===== src/rtl/vedic_div_128x64.sv =====
// Sequential restoring divider: 128-bit dividend / 64-bit divisor, one
// quotient bit per clock. Sits beside the 64x64 Vedic multiplier so that
// products can be divided back down (a*b / b -> a, remainder 0).
//
// state | meaning
// IDLE  | waiting for start; results from the last operation are held
// CALC  | iterating, one quotient bit per cycle (busy=1)
// DONE  | one-cycle result strobe (done=1); a new start may be accepted here
module vedic_div_128x64 #(
  parameter int WIDTH = 64
) (
  input  logic               clk,
  input  logic               rst,
  input  logic               start,
  input  logic [2*WIDTH-1:0] dividend,
  input  logic [WIDTH-1:0]   divisor,
  output logic               busy,
  output logic               done,
  output logic [WIDTH-1:0]   quotient,
  output logic [WIDTH-1:0]   remainder,
  output logic               div_by_zero,
  output logic               overflow
);

  localparam int CNT_W = $clog2(WIDTH);

  typedef enum logic [1:0] {
    IDLE = 2'd0,
    CALC = 2'd1,
    DONE = 2'd2
  } state_t;

  state_t           state;
  logic [WIDTH:0]   pr;       // partial remainder, one guard bit
  logic [WIDTH-1:0] sr;       // dividend low half shifts out, quotient bits shift in
  logic [WIDTH-1:0] dvs;      // captured divisor
  logic [CNT_W-1:0] cnt;

  logic [WIDTH:0]   pr_shift;
  logic [WIDTH:0]   pr_next;
  logic             q_bit;

  // One restoring step: shift in the next dividend bit and trial-subtract.
  // pr < divisor holds between steps, so pr_shift < 2*divisor fits in WIDTH+1.
  always_comb begin
    pr_shift = {pr[WIDTH-1:0], sr[WIDTH-1]};
    q_bit    = (pr_shift >= {1'b0, dvs});
    pr_next  = q_bit ? (pr_shift - {1'b0, dvs}) : pr_shift;
  end

  // Control FSM, iteration datapath and registered outputs.
  always_ff @(posedge clk) begin
    if (rst) begin
      state       <= IDLE;
      pr          <= '0;
      sr          <= '0;
      dvs         <= '0;
      cnt         <= '0;
      busy        <= 1'b0;
      done        <= 1'b0;
      quotient    <= '0;
      remainder   <= '0;
      div_by_zero <= 1'b0;
      overflow    <= 1'b0;
    end else begin
      done <= 1'b0;
      case (state)
        IDLE, DONE: begin
          state <= IDLE;
          if (start) begin
            div_by_zero <= 1'b0;
            overflow    <= 1'b0;
            if (divisor == '0) begin
              // Short-circuit: no iteration, result reported next cycle.
              div_by_zero <= 1'b1;
              quotient    <= '1;
              remainder   <= dividend[WIDTH-1:0];
              done        <= 1'b1;
              state       <= DONE;
            end else if (dividend[2*WIDTH-1:WIDTH] >= divisor) begin
              // High half already >= divisor: quotient cannot fit in WIDTH bits.
              overflow  <= 1'b1;
              quotient  <= '1;
              remainder <= '0;
              done      <= 1'b1;
              state     <= DONE;
            end else begin
              pr    <= {1'b0, dividend[2*WIDTH-1:WIDTH]};
              sr    <= dividend[WIDTH-1:0];
              dvs   <= divisor;
              cnt   <= '0;
              busy  <= 1'b1;
              state <= CALC;
            end
          end
        end
        CALC: begin
          pr  <= pr_next;
          sr  <= {sr[WIDTH-2:0], q_bit};
          cnt <= cnt + CNT_W'(1);
          if (cnt == CNT_W'(WIDTH - 1)) begin
            quotient  <= {sr[WIDTH-2:0], q_bit};
            remainder <= pr_next[WIDTH-1:0];
            busy      <= 1'b0;
            done      <= 1'b1;
            state     <= DONE;
          end
        end
        default: begin
          state <= IDLE;
          busy  <= 1'b0;
        end
      endcase
    end
  end

endmodule

===== config.mk =====
export PLATFORM = ihp-sg13g2
export DESIGN_NAME = vedic_div_128x64
export DESIGN_NICKNAME = d
export VERILOG_FILES = /design/src/rtl/vedic_div_128x64.sv
export SDC_FILE = /design/constraint.sdc
export NUM_CORES = 1
export LEC_CHECK = 0
export ABC_AREA = 1
export BUFFER_PORTS_ARGS = -buffer_cell sg13g2_buf_2
export CORE_UTILIZATION = 55
export DETAILED_ROUTE_END_ITERATION = 10
export PLACE_DENSITY = 0.83
export SETUP_SLACK_MARGIN = 0.3
export SYNTH_ARGS = -nofsm -noshare
export SYNTH_HDL_FRONTEND = slang
export SYNTH_SLANG_ARGS = --single-unit

===== constraint.sdc =====
create_clock -name clk -period 3.05 [get_ports clk]
set_input_delay 0.61 -clock clk [delete_from_list [all_inputs] [get_ports clk]]
set_output_delay 0.61 -clock clk [all_outputs]
set_load 0.1 [all_outputs]

==> qor.txt <==
CP max stage delay: 0.20 ns
Largest family of logic cells by synthesized area: compound AO/OA/AOI/OAI gates
Core area: 65280 um^2
R2r worst-path depth: 44
Register area share after synthesis: 0.4438
Worst Setup End Kind: flip-flop
Yosys cell types: 34
Period minus WS final: 3.765 ns
Flop pwr share: 0.440
CP max FO: 2
Max-fanout violation count: 0
Post-Syn Instances: 2719
Fin worst setup slack: -0.7146 ns
Xor/xnor cell area share of the yosys netlist: 0.02416
Diode count: 0
Comb pwr share: 0.309
Crit path DAT: 3.95 ns
Simple-Gate Fraction of Synth Area: 0.1605
Post-synth top area cell: dfrbpq_1
CP max-delay cell: a22oi_1
Type of the worst setup path: flip-flop to flip-flop
Final slew viol count: 0
Worst slew margin: 0.8502
First DRT Iteration DRCs: 2197
# rows: 67
Status: finished with violations
Total Wirelength: 115.2 mm
Worst-Skew Late Latency: 0.33 ns
CP required: 3.24 ns
Port Buf Inserts: 326
Avg WL per Cell: 30.12 um
Synth Area per Inst: 13.48 um^2
Hold_buf cts: 0
Net Sw Frac: 0.2865
Crit path buf inv count: 35
Clock skew: 0.01359 ns
Utilization after layout: 0.8049
Most common library cells after synthesis: a21oi_1, inv_1, o21ai_1, dfrbpq_1, nor2_1
Top_reg_cell synth: dfrbpq_1
Flop-to-flop setup slack: -0.71 ns
VDD IR-drop max: 7.775 mV
GRT Total Usage: 0.1522
Instance area after placement: 44010 um^2
P_sw: 4.410 mW
Layout Nets: 4014
Clock slew at reported path FFs: 0.03 ns
Initial antenna violation count: 0
Least-Margin Pin Slew: 0.3756 ns
Cell Pwr Density: 292.9 nW/um^2
Synth top area share: 0.4438
Post-DP HPWL: 78.32 mm
CTS Root Cell: buf_8
Fillcell total: 2303
Reg2reg start: sr[63]
Count leader, synth: a21oi_1
Vias in the first global route: 21948
Internal power: 10.98 mW
Routed vias: 23986
Vias per cell: 6.272
Startpoint Class: flip-flop
IO Count: 327
Post-synthesis mux area share: 0
Largest net degree at the start of global routing: 9
#FFs+latches synth: 332
H-tree depth: 3
Fraction of layout cells with a size suffix above 1: 0.2223
TritonCTS Sinks: 332
Die ar.: 85930 um^2
Clock Tree Buf Depth: 3
Initial Util: 0.5614
Final Instance Area: 52550 um^2
Synth-to-Final Area Change: 43.37%
Drt drc: 0
Post-route ant nets: 0
Clock power frac: 0.251
Total global routing overflow: 0
RSZ-0062 raised after global routing: yes
First-pass GRT wire length: 154.8 mm
Die Height: 293.1 um
Critical path's top delay family: buffers and inverters
Drt pass-1 iters: 5
MaxCap Viol Count: 0
Setup violators final: 137
FMAX: 265.6 MHz
Complex-gate fraction of the synthesized area: 0.2740
Fin crit share: 1.234
Min-Delay Path Class: flip-flop to flip-flop
Cell area after synthesis: 36650 um^2
Failing checks: negative setup slack
HP Start: quotient[49]
Synth top area cells: dfrbpq_1, a21oi_1, o21ai_1
Die W: 293.1 um
Final GP Congestion: 0.5565
Yosys warns: 1
Clock tree from TritonCTS: done
WHS Path Cells: 2
Crit path top cell by count: buf_1
Reg2reg end: pr[5]
Hold Vio Cnt, Final: 0
Worst Hold Endpoint: quotient[49]
Cts bufs inserted: 51
Static Leakage: 1332 nW
# Taps: 0
timing repair:
item / CTS / global route
endpoints found under the hold margin: 0 / 0
pin swaps: 73 / 108
setup buffers: 137 / 95
endpoints found under the setup margin: 325 / 331
resized for setup: 251 / 197
logic make-up (layout without fill, tap and decap cells):
group,count (synthesis),count (layout)
buf+inv,533,1307
compound gates,1085,1085
other cells,1,332
simple gates,707,707
xor+xnor,61,61
flops,332,332
layout make-up:
cell class	count	area, um^2	share of cell area
Tie cell	332	2410	0.04585
Clock buffer	57	2390	0.04547
Sequential cell	332	16270	0.3096
Timing Repair Buffer	877	12040	0.2291
Clock inverter	1	10.89	0.0002072
Inverter	372	2088	0.03974
Multi-Input combinational cell	1853	17340	0.3300
layer usage:
layer	wire length, um	share of wire	track usage	vias up
Metal4	13220	0.11	0.02028	26
Metal5	165	0.0014	0	-
Metal1	-	-	-	11237
Metal2	53730	0.47	0.3647	11105
Metal3	48060	0.42	0.2378	1618
per-stage QoR:
step                setup WS (ns)  hold WS (ns)  std cells   TNS, ns  total power, mW
finish                    -0.7146        0.3024       3824    -40.61            15.39
global route              -0.8560        0.3145       3824    -73.25            15.82
CTS                      -0.01523        0.2873       3729  -0.01523            14.59
detailed placement        -0.3889        0.2793       3534    -60.16            10.22
global placement          -0.2482        0.2767       3532    -46.97            10.11
floorplan                  0.3582        0.2666       3050         0            9.143
cells in the final DEF (no fill, tap or decap), drive strengths merged, types with 9 or more instances in the layout:
master and n:
buf 934, a21oi 626, inv 373, o21ai 362, tiehi 332, dfrbpq 332
nor2 297, nand2 214, a22oi 91, nor2b 57, xnor2 56, nand2b 38
nand3 26, nor4 23, and2 22, nor3 13, nand4 9
sequential cells by signal, summed over array words and instances (netlist names):
signal,flops
dvs,64
pr,64
quotient,64
remainder,64
sr,64
cnt,6
state,2
busy,1
div_by_zero,1
done,1
overflow,1
power by group through the flow:
stage	clock network [mW]	logic, mW	registers (mW)
after floorplan	0	1.90	7.24
after global placement	0	3.34	6.76
after detailed placement	0	3.44	6.78
after CTS	3.82	4.03	6.74
after global routing	3.99	5.04	6.79
final	3.86	4.76	6.76
worst reg2reg max path: cells and delay by family (launching register included):
family                 cells  stage delay, ns
AND/OR/NAND/NOR            6            0.55
flip-flops                 1            0.19
AO/OA/AOI/OAI              3            0.39
buffers and inverters     35            2.50
worst max-delay path by stage:
stage / depth (start not counted) / start / endpoint
2_1_floorplan: 27 / dividend[65] / cnt[5]
4_1_cts: 44 / sr[63] / pr[5]
3_5_place_dp: 29 / dividend[65] / sr[41]
3_3_place_gp: 28 / dividend[65] / sr[63]
5_1_grt: 44 / sr[63] / pr[5]
6_report: 44 / sr[63] / pr[5]
(Power assumes the default switching activity.)
